## config.mk

```make
export PLATFORM = asap7
export DESIGN_NAME = id_ex_stage
export DESIGN_NICKNAME = d
export VERILOG_FILES = /design/src/rtl/id_ex_stage.sv
export SDC_FILE = /design/constraint.sdc
export NUM_CORES = 1
export LEC_CHECK = 0
export BUFFER_PORTS_ARGS = -buffer_cell BUFx2_ASAP7_75t_R
export CAP_MARGIN = 20
export CELL_PAD_IN_SITES_DETAIL_PLACEMENT = 0
export CELL_PAD_IN_SITES_GLOBAL_PLACEMENT = 1
export CORE_ASPECT_RATIO = 1.75
export CORE_MARGIN = 1.5
export CORE_UTILIZATION = 41
export CORNER = BC
export CTS_BUF_LIST = BUFx8_ASAP7_75t_R
export DETAILED_ROUTE_END_ITERATION = 6
export HOLD_SLACK_MARGIN = 15.0
export PLACE_DENSITY = 0.91
export SETUP_SLACK_MARGIN = 40.0
export SLEW_MARGIN = 20
export SYNTH_ARGS = -nofsm -noshare
export SYNTH_HDL_FRONTEND = slang
export SYNTH_SLANG_ARGS = --single-unit
export TNS_END_PERCENT = 1
```

## constraint.sdc

```tcl
# times in ps, capacitances in fF
create_clock -name clk -period 348 [get_ports clk]
set_input_delay 52.2 -clock clk [delete_from_list [all_inputs] [get_ports clk]]
set_output_delay 52.2 -clock clk [all_outputs]
set_load 2 [all_outputs]
```

## src/rtl/id_ex_stage.sv

```systemverilog
// ID/EX pipeline register: operand capture, EX/MEM + MEM/WB forwarding, load-use bubbles.
// Optional bubble counter port enabled by defining ID_EX_BUBBLE_CNT_EN.
module id_ex_stage #(
  parameter int DATA_W     = 32,
  parameter int REG_ADDR_W = 5,
  parameter int CNT_W      = 16
) (
  input  logic                  clk,
  input  logic                  reset,
  input  logic                  id_valid,
  input  logic [REG_ADDR_W-1:0] id_rs1,
  input  logic [REG_ADDR_W-1:0] id_rs2,
  input  logic [REG_ADDR_W-1:0] id_rd,
  input  logic [DATA_W-1:0]     id_rs1_data,
  input  logic [DATA_W-1:0]     id_rs2_data,
  input  logic [DATA_W-1:0]     id_imm,
  input  logic                  id_alu_src,
  input  logic [2:0]            id_alu_control,
  input  logic                  id_reg_write,
  input  logic                  id_mem_read,
  input  logic                  id_mem_write,
  input  logic                  stall,
  input  logic                  flush,
  input  logic                  exmem_reg_write,
  input  logic [REG_ADDR_W-1:0] exmem_rd,
  input  logic [DATA_W-1:0]     exmem_result,
  input  logic                  memwb_reg_write,
  input  logic [REG_ADDR_W-1:0] memwb_rd,
  input  logic [DATA_W-1:0]     memwb_data,
  output logic                  ex_valid,
  output logic [DATA_W-1:0]     alu_a,
  output logic [DATA_W-1:0]     alu_b,
  output logic [2:0]            alu_control,
  output logic [REG_ADDR_W-1:0] ex_rd,
  output logic                  ex_reg_write,
  output logic                  ex_mem_read,
  output logic                  ex_mem_write,
  output logic [DATA_W-1:0]     ex_store_data,
  output logic                  load_use_hazard
`ifdef ID_EX_BUBBLE_CNT_EN
  ,
  output logic [CNT_W-1:0]      bubble_count
`endif
);

  if (CNT_W < 1) begin : g_cnt_w_chk
    $error("CNT_W must be at least 1");
  end

  typedef struct packed {
    logic                  valid;
    logic [REG_ADDR_W-1:0] rs1;
    logic [REG_ADDR_W-1:0] rs2;
    logic [REG_ADDR_W-1:0] rd;
    logic [DATA_W-1:0]     rs1_data;
    logic [DATA_W-1:0]     rs2_data;
    logic [DATA_W-1:0]     imm;
    logic                  alu_src;
    logic [2:0]            alu_control;
    logic                  reg_write;
    logic                  mem_read;
    logic                  mem_write;
  } id_ex_t;

  id_ex_t id_pkt;
  id_ex_t ex_q;
  id_ex_t ex_d;

  assign id_pkt = '{
    valid:       id_valid,
    rs1:         id_rs1,
    rs2:         id_rs2,
    rd:          id_rd,
    rs1_data:    id_rs1_data,
    rs2_data:    id_rs2_data,
    imm:         id_imm,
    alu_src:     id_alu_src,
    alu_control: id_alu_control,
    reg_write:   id_reg_write,
    mem_read:    id_mem_read,
    mem_write:   id_mem_write
  };

  assign load_use_hazard = ex_q.valid & ex_q.mem_read
                         & (ex_q.rd != '0) & id_valid
                         & ((ex_q.rd == id_rs1) | (ex_q.rd == id_rs2));

  // Flush beats stall; a stalled hazard is simply held and re-checked.
  always_comb begin
    ex_d = ex_q;
    priority case (1'b1)
      flush:           ex_d = '0;
      stall:           ex_d = ex_q;
      load_use_hazard: ex_d = '0;
      default:         ex_d = id_pkt;
    endcase
  end

  always_ff @(posedge clk or posedge reset) begin
    if (reset) ex_q <= '0;
    else       ex_q <= ex_d;
  end

  logic hit_em_a;
  logic hit_wb_a;
  logic hit_em_b;
  logic hit_wb_b;
  logic [DATA_W-1:0] fwd_a;
  logic [DATA_W-1:0] fwd_b;

  assign hit_em_a = exmem_reg_write & (exmem_rd != '0)
                  & (exmem_rd == ex_q.rs1);
  assign hit_wb_a = memwb_reg_write & (memwb_rd != '0)
                  & (memwb_rd == ex_q.rs1);
  assign hit_em_b = exmem_reg_write & (exmem_rd != '0)
                  & (exmem_rd == ex_q.rs2);
  assign hit_wb_b = memwb_reg_write & (memwb_rd != '0)
                  & (memwb_rd == ex_q.rs2);

  // EX/MEM is the younger result, so it wins over MEM/WB.
  assign fwd_a = hit_em_a ? exmem_result
               : hit_wb_a ? memwb_data
               : ex_q.rs1_data;
  assign fwd_b = hit_em_b ? exmem_result
               : hit_wb_b ? memwb_data
               : ex_q.rs2_data;

  assign ex_valid      = ex_q.valid;
  assign alu_a         = fwd_a;
  assign alu_b         = ex_q.alu_src ? ex_q.imm : fwd_b;
  assign ex_store_data = fwd_b;
  assign alu_control   = ex_q.alu_control;
  assign ex_rd         = ex_q.rd;
  assign ex_reg_write  = ex_q.valid & ex_q.reg_write;
  assign ex_mem_read   = ex_q.valid & ex_q.mem_read;
  assign ex_mem_write  = ex_q.valid & ex_q.mem_write;

`ifdef ID_EX_BUBBLE_CNT_EN
  logic bump;

  assign bump = flush | (~stall & load_use_hazard);

  always_ff @(posedge clk or posedge reset) begin
    if (reset)
      bubble_count <= '0;
    else if (bump && !(&bubble_count))
      bubble_count <= bubble_count + 1'b1;
  end
`endif

endmodule

```

Yosys cells after proc, flatten, opt, wreduce, memory -nomap -nowiden
Cells that the tools add are included.
{ "word_totals": {"regBits": 119, "inputBits": 199, "out_inout_bits": 109, "word_cells": 43} }
{ "classes": {"eq_ne": 7, "n_mux": 8, "bitwise": 13, "n_reduce_logical": 3} }
{ "ops": {"columns": ["operator", "n"], "rows": [
  ["119-bit 2-to-1 mux", 3],
  ["32-bit 2-to-1 mux", 5],
  ["5-bit == test", 6],
  ["5-bit nonzero test", 3],
  ["1-bit AND", 12],
  ["2-bit by 1-bit inequality test with 1-bit output (second input constant)", 1],
  ["1-bit OR", 1]
]} }

Depth between registers and ports, before layout
Gate-level depths: netlist (run 1).
{ "depth": {"word_depth": 7, "depth_mapped": 7, "ltp_nobuf": 5} }

Worst setup path before layout (run 1)
Ideal clock, no wire load.
{ "synth_path": {"kind": "reg2out", "start": "register ex_q[109] in the netlist's numbering", "end": "output port alu_b[0]", "arrival_ps": 193.6, "required_time_ps": 295.8, "setup_slack_ps": 102.2, "path_stages_with_launch": 7, "path_buffers": 1, "path_cell_list": "DFFASRHQNx1 -> XNOR2x1 -> OR5x1 -> OR2x6 -> BUFx6f -> OA211x2 -> OAI22x1"} }
{ "synth_between": {"elab_chain_len": 5, "word_cells_on_any_way": 7, "classes_between": "2 x eq/ne; 3 x mux; 2 x bitwise"} }
{ "synth_lines": {"columns": ["item", "line_no", "text"], "rows": [
  ["start: declaration", "66", "id_ex_t ex_q;"],
  ["start signal: assignment", "100", "if (reset) ex_q <= '0;"],
  ["start signal: assignment", "101", "else ex_q <= ex_d;"],
  ["5-bit == test", "118", "& (memwb_rd == ex_q.rs2);"],
  ["1-bit AND", "118", null],
  ["32-bit 2-to-1 mux", "125", ": hit_wb_b ? memwb_data"],
  ["32-bit 2-to-1 mux (*)", "124", "assign fwd_b = hit_em_b ? exmem_result"],
  ["32-bit 2-to-1 mux (*)", "130", "assign alu_b = ex_q.alu_src ? ex_q.imm : fwd_b;"],
  ["end: declaration", "32", "output logic [DATA_W-1:0] alu_b,"]
]} }
Mark *: on every way between the ends. The rest lies on a longest branch, timed or not.

Worst setup path after layout (run 1)
{ "layout_path": {"start": "register ex_q[112] in the netlist's numbering", "end": "output port alu_b[9]"} }
Same word-level chain as after synthesis.

==> results.sh, run 1 <==
export IMPL_worst_r2r_startpoint="ex_rd[1]$_DFFE_PP0P_"
export IMPL_floorplan_initialDensity_pct=41.8
export IMPL_drtAntennaViolNets=0
export IMPL_detailroute_wirelength_m3_mm=2.01
export IMPL_final_seq_area_um2=45.1
export IMPL_tritoncts="built"
export IMPL_areaGrowthSynthToFinish_pct=25.5
export IMPL_final_cell_count_no_fill=1525
export IMPL_cp_data_required_time_ps=296
export IMPL_grt_pass1_wl_mm=6.18
export IMPL_yosysSeqAreaShare_pct=36.3
export IMPL_mappedNetlistArea_um2=124
export IMPL_peak_ir_drop_on_the_vdd_network_v=0.00306
export IMPL_critical_path_max_fanout=13
export IMPL_m4_wirelength_um=623
export IMPL_power_density_nw_per_um2=8180
export IMPL_grt_setup_unrepaired="yes"
export IMPL_post_route_worst_setup_slack_ps=18.4
export IMPL_worst_hold_path_endpoint="ex_q[24]$_DFFE_PP0P_"
export IMPL_async_flop_share_pct=100
export IMPL_clk_root_buffer_cell="BUFx8"
export IMPL_dr_total_vias=11545
export IMPL_finish_utilization_pct=52.5
export IMPL_worstHoldPathType="input pin to register"
export IMPL_worst_clock_skew_ps=4.42
export IMPL_post_route_cell_area_um2=156
export IMPL_grt_pass1_vias=10235
export IMPL_cts_buffer_depth=2
export IMPL_fin_crit_ps=330
export IMPL_setup_viol_count_final=0
export IMPL_cp_capture_type="output port"
export IMPL_timing_hold_ws_ps=24.6
export IMPL_clkSlewWorstSetupHoldPaths_ps=12
export IMPL_antenna_cells_inserted=0
export IMPL_worst_slew_margin_rel_pct=31.2
export IMPL_worst_skew_pair_later_pin_latency_ps=49
export IMPL_globalRouteOverflowTotal=0
export IMPL_total_power_mw=1.28
export IMPL_cts_made_buffers=17
export IMPL_drive_above_1_share_pct=35.1
export IMPL_worstHoldPathCells=3
export IMPL_outcome="complete, no violations"
export IMPL_design_portCount=308
export IMPL_maxCapViolCount=0
export IMPL_synth_flop_cell="DFFASRHQNx1"
export IMPL_ys_seq_elements=119
export IMPL_totalNegativeSetupSlack_ps=0
export IMPL_fillCellCount=1649
export IMPL_grt_max_degree=120
export IMPL_vertical_extent_of_the_die_um=26.0
export IMPL_all_layer_global_routing_usage_pct=11.9
export IMPL_placement_stage_cell_area_um2=149
export IMPL_dp_slack_ps=44.1
export IMPL_post_route_period_util_pct=94.7
export IMPL_detailedRoute_firstPassIterationCount=4
export IMPL_multiInputGateArea_um2=60.7
export IMPL_p_leak_nw=77.1
export IMPL_crit_reg2reg_capture="ex_q[46]$_DFFE_PP0P_"
export IMPL_startpoint_class_of_the_critical_path="register"
export IMPL_detailedPlacementHpwl_mm=3.13
export IMPL_fp_dieW_um=16.2
export IMPL_worst_r2r_setup_slack_ps=98
export IMPL_rr_worst_depth=5
export IMPL_number_of_remaining_drc_errors=0
export IMPL_post_place_cells=1473
export IMPL_timing_fmax_ghz=3.03
export IMPL_wl_per_cell_um=2.83
export IMPL_cts_htree_levels=4
export IMPL_fp_coreArea_um2=298
export IMPL_arrival_ps=277
export IMPL_postSynthAreaPerCell_um2=0.128
export IMPL_placement_io_buffers=307
export IMPL_hold_path_startpoint="id_imm[17]"
export IMPL_drt_total_wl_mm=4.32
export IMPL_synth_lib_cells_used_distinct=32
export IMPL_post_synth_inst_count=969
export IMPL_timing_final_max_slew_violations=0
export IMPL_clock_sink_count=119
export IMPL_synth_yosys_warnings=1
export IMPL_avgViaCountPerCell=7.57
export IMPL_hold_violations=0
export IMPL_fp_dieArea_um2=421
export IMPL_num_rows=84
export IMPL_final_nets=1544
export IMPL_gp_congestion=0.597
export IMPL_criticalPathCategory="register to output port"
export IMPL_wl_m2_mm=1.38
export IMPL_slew_of_the_pin_with_the_lowest_slew_margin_ps=220
export IMPL_initialDrtViolationCount=385
[cell type report]
type                    count  area share (%)
clock buffers              18            2.02
clock inverters            13           0.514
inverters                 185            5.23
multi-input cells         552            38.9
flip-flops and latches    119            28.9
well taps                 168            3.14
tie cells                 119            3.33
repair buffers            351            18.0
[how the worst max path moves through the flow]
| stage | start | to | slack [ps] | depth (start not counted) |
|---|---|---|---|---|
| final | ex_q[112]$_DFFE_PP0P_ | alu_b[9] | 18 | 8 |
| after global routing | ex_q[112]$_DFFE_PP0P_ | alu_b[3] | 13 | 8 |
| after CTS | ex_q[110]$_DFFE_PP0P_ | alu_b[9] | 19 | 8 |
| after detailed placement | memwb_rd[4] | alu_b[27] | 44 | 8 |
| after global placement | memwb_rd[4] | alu_b[0] | 47 | 8 |
| after floorplan | reset | alu_control[0]$_DFFE_PP0P_ | 75 | 1 |
[registers in the layout, indices dropped and copies added, names as in the netlist]
name and count:
alu_control 3, ex_q 110, ex_rd 5, ex_valid 1
[worst max-delay path, stage by stage, from the launching register on]
cell and delay (ps):
DFFASRHQNx1 56, XNOR2x1 21, OR5x2 51, NOR2x2 19
BUFx6f 17, BUFx12f 14, AO21x1 16, OAI22x1 10
BUFx3 20
[cell families after synthesis]
logic type                count (synthesis)  synth area share [%]
buffers and inverters                   299                  15.3
other                                     1                0.0352
xor gates and xnor gates                 27                  3.65
AOI/OAI and AO/OA                       375                  33.8
DFF                                     119                  36.3
and+or+nand+nor                         148                  11.0
[cells in the final DEF, fill, tap and decap left out, drive strengths merged]
master	count
BUF	369
INV	198
AND3	120
AO32	119
DFFASRHQN	119
TIEHI	119
AO21	95
OA211	63
AOI21	63
OAI22	31
XNOR2	20
XOR2	7
OR5	6
NOR2	5
OR2	5
NAND2	5
AND2	3
AND4	3
OR3	2
AO221	1
AND5	1
OA22	1
AOI22	1
AO22	1
[synth_stat cells, types with 2 or more instances]
cell type    instances  area (um2)
AND2x2               3       0.262
AND3x1             120        10.5
AND4x1               2       0.204
AO21x1              95        8.31
AO32x1             119        13.9
AOI21x1             63        7.35
BUFx12f             11        2.89
BUFx2               89        6.49
BUFx3                8       0.700
BUFx6f               6       0.875
DFFASRHQNx1        119        45.1
INVx1              185        8.09
NAND2x1              4       0.350
NOR2x1               4       0.350
OA211x2             63        7.35
OAI22x1             31        4.52
OR2x6                2       0.350
OR3x1                2       0.175
OR5x1                6       0.700
XNOR2x1             14        2.45
XNOR2x2              6       0.962
XOR2x2               7        1.12
[per-layer routing]
metal,vias to the layer above,track usage (%),part of all wire (%)
M7,-,0,0
M6,0,0,0
M5,0,5.61,7.0
M4,195,5.83,14
M3,1021,22.9,46
M2,6234,24.4,32
M1,4095,-,-
[where the power goes]
group	switching (mW)	leakage (nW)	internal [mW]
Sequential	0.0254	12.7	0.374
Clock	0.210	3.21	0.246
Combinational	0.217	61.2	0.204
Total	0.453	77.1	0.823
[what timing repair did]
item / 4_1_cts / 5_1_grt
gates cloned: 5 / 2
hold buffers: 0 / 1
setup endpoints to repair: 96 / 96
pin swaps: 12 / 5
setup buffers: 11 / 2
hold endpoints to repair: 0 / 1
resized for setup: 45 / 13
Power figures use the tool's default switching activity.
==> run 2: changes to the inputs <==
- BUFFER_PORTS_ARGS: -buffer_cell BUFx2_ASAP7_75t_R -> default
- CORE_UTILIZATION: 41 -> 44
- DONT_BUFFER_PORTS: default -> 1
- PLACE_DENSITY: 0.91 -> 0.84
- REMOVE_ABC_BUFFERS: default -> 1
==> run 2 against run 1 <==
Net effect: cell area is 10% lower; critical path type unchanged; highest routed layer unchanged; wire length is 10% lower; sequential share of layout area is 3.3 points higher; register-to-register slack worse by 53 ps.
==> results.sh, run 2 (synthesis results as in run 1) <==
export IMPL_totalNegativeSetupSlack_ps=0
export IMPL_peak_ir_drop_on_the_vdd_network_v=0.00280
export IMPL_layout_cells_most_common_list="183 x INVx1, 121 x BUFx2, 120 x AND3x1"
export IMPL_largest_register="ex_q"
export IMPL_wl_per_cell_um=2.94
export IMPL_fin_crit_ps=317
export IMPL_floorplan_initialDensity_pct=44.8
export IMPL_drt_total_wl_mm=3.88
export IMPL_grt_max_degree=121
export IMPL_placement_io_buffers=0
export IMPL_grt_setup_unrepaired="yes"
export IMPL_timing_fmax_ghz=3.16
export IMPL_maxCapViolCount=0
export IMPL_fp_dieW_um=15.7
export IMPL_setup_worst_path_start="ex_q[114]$_DFFE_PP0P_"
export IMPL_fp_coreArea_um2=278
export IMPL_areaGrowthSynthToFinish_pct=12.8
export IMPL_grt_pass1_wl_mm=5.59
export IMPL_num_rows=81
export IMPL_post_route_period_util_pct=91.0
export IMPL_worst_skew_pair_later_pin_latency_ps=49
export IMPL_arrival_ps=264
export IMPL_fillCellCount=1422
export IMPL_post_route_cell_area_um2=140
export IMPL_tritoncts="built"
export IMPL_globalRouteOverflowTotal=0
export IMPL_cts_htree_levels=4
export IMPL_antenna_cells_inserted=0
export IMPL_critical_path_max_fanout=17
export IMPL_cp_data_required_time_ps=296
export IMPL_vertical_extent_of_the_die_um=25.2
export IMPL_delay_of_the_slowest_cell_on_the_worst_path_ps=50
export IMPL_fp_dieArea_um2=397
export IMPL_startpoint_class_of_the_critical_path="register"
export IMPL_worst_r2r_startpoint="ex_rd[2]$_DFFE_PP0P_"
export IMPL_clkSlewWorstSetupHoldPaths_ps=13
export IMPL_timing_final_max_slew_violations=0
export IMPL_layout_commonest_cell="INVx1"
export IMPL_all_layer_global_routing_usage_pct=11.3
export IMPL_post_place_cells=1163
export IMPL_initialDrtViolationCount=343
export IMPL_cp_capture_type="output port"
export IMPL_hold_path_startpoint="id_imm[30]"
export IMPL_drive_above_1_share_pct=23.9
export IMPL_number_of_remaining_drc_errors=0
export IMPL_critical_path_n_buffers_inverters=1
export IMPL_worst_clock_skew_ps=3.86
export IMPL_placement_stage_cell_area_um2=126
export IMPL_clk_root_buffer_cell="BUFx8"
export IMPL_hold_violations=0
export IMPL_final_nets=1345
export IMPL_cts_buffer_depth=2
export IMPL_criticalPathCategory="register to output port"
export IMPL_worstHoldPathType="input pin to register"
export IMPL_gp_congestion=0.575
export IMPL_setup_viol_count_final=0
export IMPL_critPathSlowestCell="DFFASRHQNx1"
export IMPL_worst_slew_margin_rel_pct=35.4
export IMPL_final_cell_count_no_fill=1319
export IMPL_detailedPlacementHpwl_mm=2.67
export IMPL_clock_sink_count=119
export IMPL_outcome="complete, no violations"
export IMPL_cts_made_buffers=17
export IMPL_grt_pass1_vias=9836
export IMPL_slew_of_the_pin_with_the_lowest_slew_margin_ps=207
export IMPL_power_density_nw_per_um2=8750
export IMPL_crit_path_cell_trace="XOR2x2 -> AND5x2 -> NAND2x2 -> BUFx6f -> OA211x2 -> AO21x1"
export IMPL_detailedRoute_firstPassIterationCount=4
export IMPL_critical_path_top_delay_family="simple AND/OR/NAND/NOR gates"
export IMPL_timing_hold_ws_ps=17.5
export IMPL_avgViaCountPerCell=8.09
export IMPL_dr_total_vias=10673
export IMPL_design_portCount=308
export IMPL_largest_register_ff_count=110
export IMPL_p_leak_nw=65.0
export IMPL_drtAntennaViolNets=0
[run 2: cell type report]
| type | count | area, um2 | area share (%) |
|---|---|---|---|
| clock buffers | 21 | 3.67 | 2.62 |
| clock inverters | 9 | 0.627 | 0.447 |
| inverters | 185 | 8.16 | 5.82 |
| multi-input cells | 551 | 60.4 | 43.1 |
| flip-flops and latches | 119 | 45.1 | 32.2 |
| well taps | 162 | 4.72 | 3.37 |
| tie cells | 119 | 5.21 | 3.71 |
| repair buffers | 153 | 12.3 | 8.80 |
[run 2: metal layers]
layer  global-route usage, %  vias up  wire [um]
M4                      5.27      196        557
M3                      23.9     1052       1980
M5                      4.50        0        210
M1                         -     3696          -
M6                         0        0          0
M7                         0        -          0
M2                      21.3     5729       1130
[run 2: power breakdown]
part / switching [mW] / internal, mW / total (mW) / leakage [nW]
clock network: 0.212 / 0.282 / 0.494 / 3.60
registers: 0.0240 / 0.374 / 0.398 / 12.7
logic: 0.187 / 0.149 / 0.336 / 48.7
total: 0.423 / 0.805 / 1.23 / 65.0
[run 2: metrics by stage]
stage / setup WS [ps] / power, mW / utilization (%)
finish: 31.4 / 1.23 / 50.6
global route: 23.2 / 1.27 / 50.6
CTS: 30.2 / 1.23 / 50.4
detailed placement: 58.1 / 0.704 / 45.5
global placement: 58.1 / 0.701 / 45.5
floorplan: -160 / 0.674 / -
[run 2: final timing paths]
| path | slack, ps | endpoint | depth (start not counted) |
|---|---|---|---|
| max | 31 | alu_a[10] | 6 |
| min | 18 | ex_q[37]$_DFFE_PP0P_ | 2 |
| max reg2reg | 45 | ex_q[115]$_DFFE_PP0P_ | 7 |
| min reg2reg | 50 | ex_q[64]$_DFFE_PP0P_ | 2 |
| max in group asynchronous | 203 | ex_q[51]$_DFFE_PP0P_ | 3 |
| min in group asynchronous | 24 | ex_q[7]$_DFFE_PP0P_ | 2 |
[run 2: what timing repair did]
| action | in CTS | in global routing |
|---|---|---|
| pin swaps | 2 | 3 |
| endpoints found under the hold margin | 118 | 10 |
| setup buffers | 3 | 1 |
| cloned | 0 | 1 |
| hold buffers | 120 | 1 |
| resized for setup | 5 | 4 |
| endpoints found under the setup margin | 92 | 95 |
[run 2: worst reg2reg max path, stage by stage (launching register included)]
cell and delay [ps]:
DFFASRHQNx1 59, XNOR2x1 24, OR5x1 34, AO221x2 55, BUFx6f 37, BUFx3 48, AO32x1 30, BUFx2 14
==> run 3: changes to the inputs <==
- CORE_UTILIZATION: 44 -> 50
- PLACE_DENSITY: 0.84 -> 0.92
- RECOVER_POWER: default -> 100
==> run 3 against run 2 <==
Net effect: the run now ends with max-capacitance violations, max-slew violations unresolved; setup slack got worse by 13 ps; worst hold slack improved by 3.0 ps; via count rose by 1.9%; clock power fell by 1%.
==> results.sh, run 3 (synthesis results as in run 1) <==
export IMPL_crit_reg2reg_capture="ex_q[34]$_DFFE_PP0P_"
export IMPL_cts_made_buffers=17
export IMPL_setup_viol_count_final=0
export IMPL_clkSlewWorstSetupHoldPaths_ps=12
export IMPL_startpoint_class_of_the_critical_path="register"
export IMPL_layout_cells_most_common_list="189 x INVx1, 127 x BUFx2, 120 x AND3x1"
export IMPL_worst_skew_pair_later_pin_latency_ps=50
export IMPL_vertical_extent_of_the_die_um=23.9
export IMPL_timing_final_max_slew_violations=69
export IMPL_wl_m2_mm=1.10
export IMPL_critPathSlowestCell="OR5x1"
export IMPL_worst_r2r_setup_slack_ps=65
export IMPL_fillCellCount=1275
export IMPL_worst_r2r_startpoint="ex_rd[2]$_DFFE_PP0P_"
export IMPL_worstHoldPathType="input pin to register"
export IMPL_slew_of_the_pin_with_the_lowest_slew_margin_ps=452
export IMPL_detailroute_wirelength_m3_mm=1.89
export IMPL_drtAntennaViolNets=0
export IMPL_peak_ir_drop_on_the_vdd_network_v=0.00317
export IMPL_power_density_nw_per_um2=8780
export IMPL_delay_of_the_slowest_cell_on_the_worst_path_ps=51
export IMPL_layout_commonest_cell="INVx1"
export IMPL_grt_pass1_vias=9951
export IMPL_largest_register="ex_q"
export IMPL_p_leak_nw=63.6
export IMPL_tritoncts="built"
export IMPL_arrival_ps=278
export IMPL_num_rows=76
export IMPL_maxCapViolCount=1
export IMPL_grt_setup_unrepaired="yes"
export IMPL_criticalPathCategory="register to output port"
export IMPL_placement_io_buffers=0
export IMPL_post_route_worst_setup_slack_ps=18.0
export IMPL_largest_register_ff_count=110
export IMPL_fin_crit_ps=330
export IMPL_rr_worst_depth=5
export IMPL_wl_per_cell_um=2.90
export IMPL_dp_slack_ps=67.4
export IMPL_grt_max_degree=121
export IMPL_clock_sink_count=119
export IMPL_fp_dieW_um=14.9
export IMPL_detailedRoute_firstPassIterationCount=4
export IMPL_number_of_remaining_drc_errors=0
export IMPL_cp_capture_type="output port"
export IMPL_floorplan_initialDensity_pct=51.0
export IMPL_avgViaCountPerCell=8.31
export IMPL_drt_total_wl_mm=3.80
export IMPL_areaGrowthSynthToFinish_pct=11.9
export IMPL_worst_hold_path_endpoint="ex_q[91]$_DFFE_PP0P_"
export IMPL_dr_total_vias=10879
export IMPL_critical_path_max_fanout=15
export IMPL_finish_utilization_pct=57.1
export IMPL_final_nets=1344
export IMPL_timing_hold_ws_ps=20.5
export IMPL_critical_path_top_delay_family="simple AND/OR/NAND/NOR gates"
export IMPL_cts_buffer_depth=2
export IMPL_gp_congestion=0.589
export IMPL_crit_path_cell_trace="XNOR2x2 -> OR5x1 -> OR2x2 -> OA211x2 -> OAI22x1"
export IMPL_initialDrtViolationCount=369
export IMPL_worst_clock_skew_ps=5.73
export IMPL_all_layer_global_routing_usage_pct=12.5
export IMPL_detailedPlacementHpwl_mm=2.60
export IMPL_clk_root_buffer_cell="BUFx8"
export IMPL_globalRouteOverflowTotal=0
export IMPL_worst_slew_margin_rel_pct=-41.1
export IMPL_fp_dieArea_um2=356
export IMPL_hold_path_startpoint="stall"
export IMPL_violations="max-capacitance violations, max-slew violations"
export IMPL_outcome="finished with violations"
export IMPL_total_power_mw=1.22
export IMPL_cts_htree_levels=4
export IMPL_worst_path_stages=5
export IMPL_post_route_period_util_pct=94.8
export IMPL_drive_above_1_share_pct=23.0
export IMPL_fp_coreArea_um2=244
export IMPL_worstHoldPathCells=1
export IMPL_critical_path_n_buffers_inverters=0
export IMPL_antenna_cells_inserted=0
export IMPL_hold_violations=0
export IMPL_m4_wirelength_um=554
export IMPL_grt_pass1_wl_mm=5.56
export IMPL_timing_fmax_ghz=3.03
export IMPL_design_portCount=308
export IMPL_cp_data_required_time_ps=296
==> run 3: cell count changes in the layout (fill, tap and decap cells not counted), moves of 2 or more <==
cell,previous run,this run
BUFx2,121,127
BUFx3,21,16
BUFx6f,9,6
INVx1,183,189
INVx3,6,1
INVx4,2,0
==> run 3: report_power, final <==
part	internal, mW	switching, mW
sequential	0.375	0.0240
clock	0.290	0.199
combinational	0.147	0.187
==> run 3: per-stage QoR <==
step,cells,cell area (um2),setup TNS [ps]
floorplan,973,119,-18952
global placement,1152,126,0
detailed placement,1152,126,0
CTS,1307,140,0
global route,1309,139,0
finish,1309,139,0
==> run 3: timing repair <==
action | in CTS | in global routing
setup buffers | 2 | 0
hold buffers | 120 | 2
cloned | 2 | 0
setup endpoints to repair | 92 | 96
endpoints found under the hold margin | 119 | 3
resized for setup | 8 | 0
pin swaps | 2 | 3
==> run 3: worst max-delay path by stage <==
stage	startpoint	to	slack, ps
finish	ex_q[110]$_DFFE_PP0P_	alu_b[13]	18
global route	ex_q[110]$_DFFE_PP0P_	alu_b[13]	12
CTS	ex_q[112]$_DFFE_PP0P_	alu_b[19]	33
detailed placement	memwb_rd[4]	alu_b[20]	67
global placement	memwb_rd[4]	alu_b[20]	69
floorplan	flush	ex_q[81]$_DFFE_PP0P_	-160
==> run 3: worst reg2reg max path: stages (launching register included) <==
cell,delay (ps)
DFFASRHQNx1,58
XNOR2x1,24
OR5x1,34
AO221x1,45
BUFx2,58
AO32x1,57
==> run 3: routing by layer <==
layer / vias to the layer above / part of all wire (%) / global-route usage (%)
M7: - / 0 / 0
M6: 0 / 0 / 0
M5: 0 / 6.7 / 5.60
M4: 207 / 15 / 5.50
M3: 1134 / 50 / 25.9
M2: 5841 / 29 / 24.2
M1: 3697 / - / -
==> run 3: area by class of cell <==
class,instances,area [um2],share of cell area (%)
Tie cell,119,5.21,3.74
Inverter,185,8.14,5.84
Timing Repair Buffer,151,11.8,8.45
Multi-Input combinational cell,552,60.3,43.3
Tap cell,152,4.43,3.18
Sequential cell,119,45.1,32.4
Clock buffer,22,3.85,2.76
Clock inverter,9,0.437,0.314
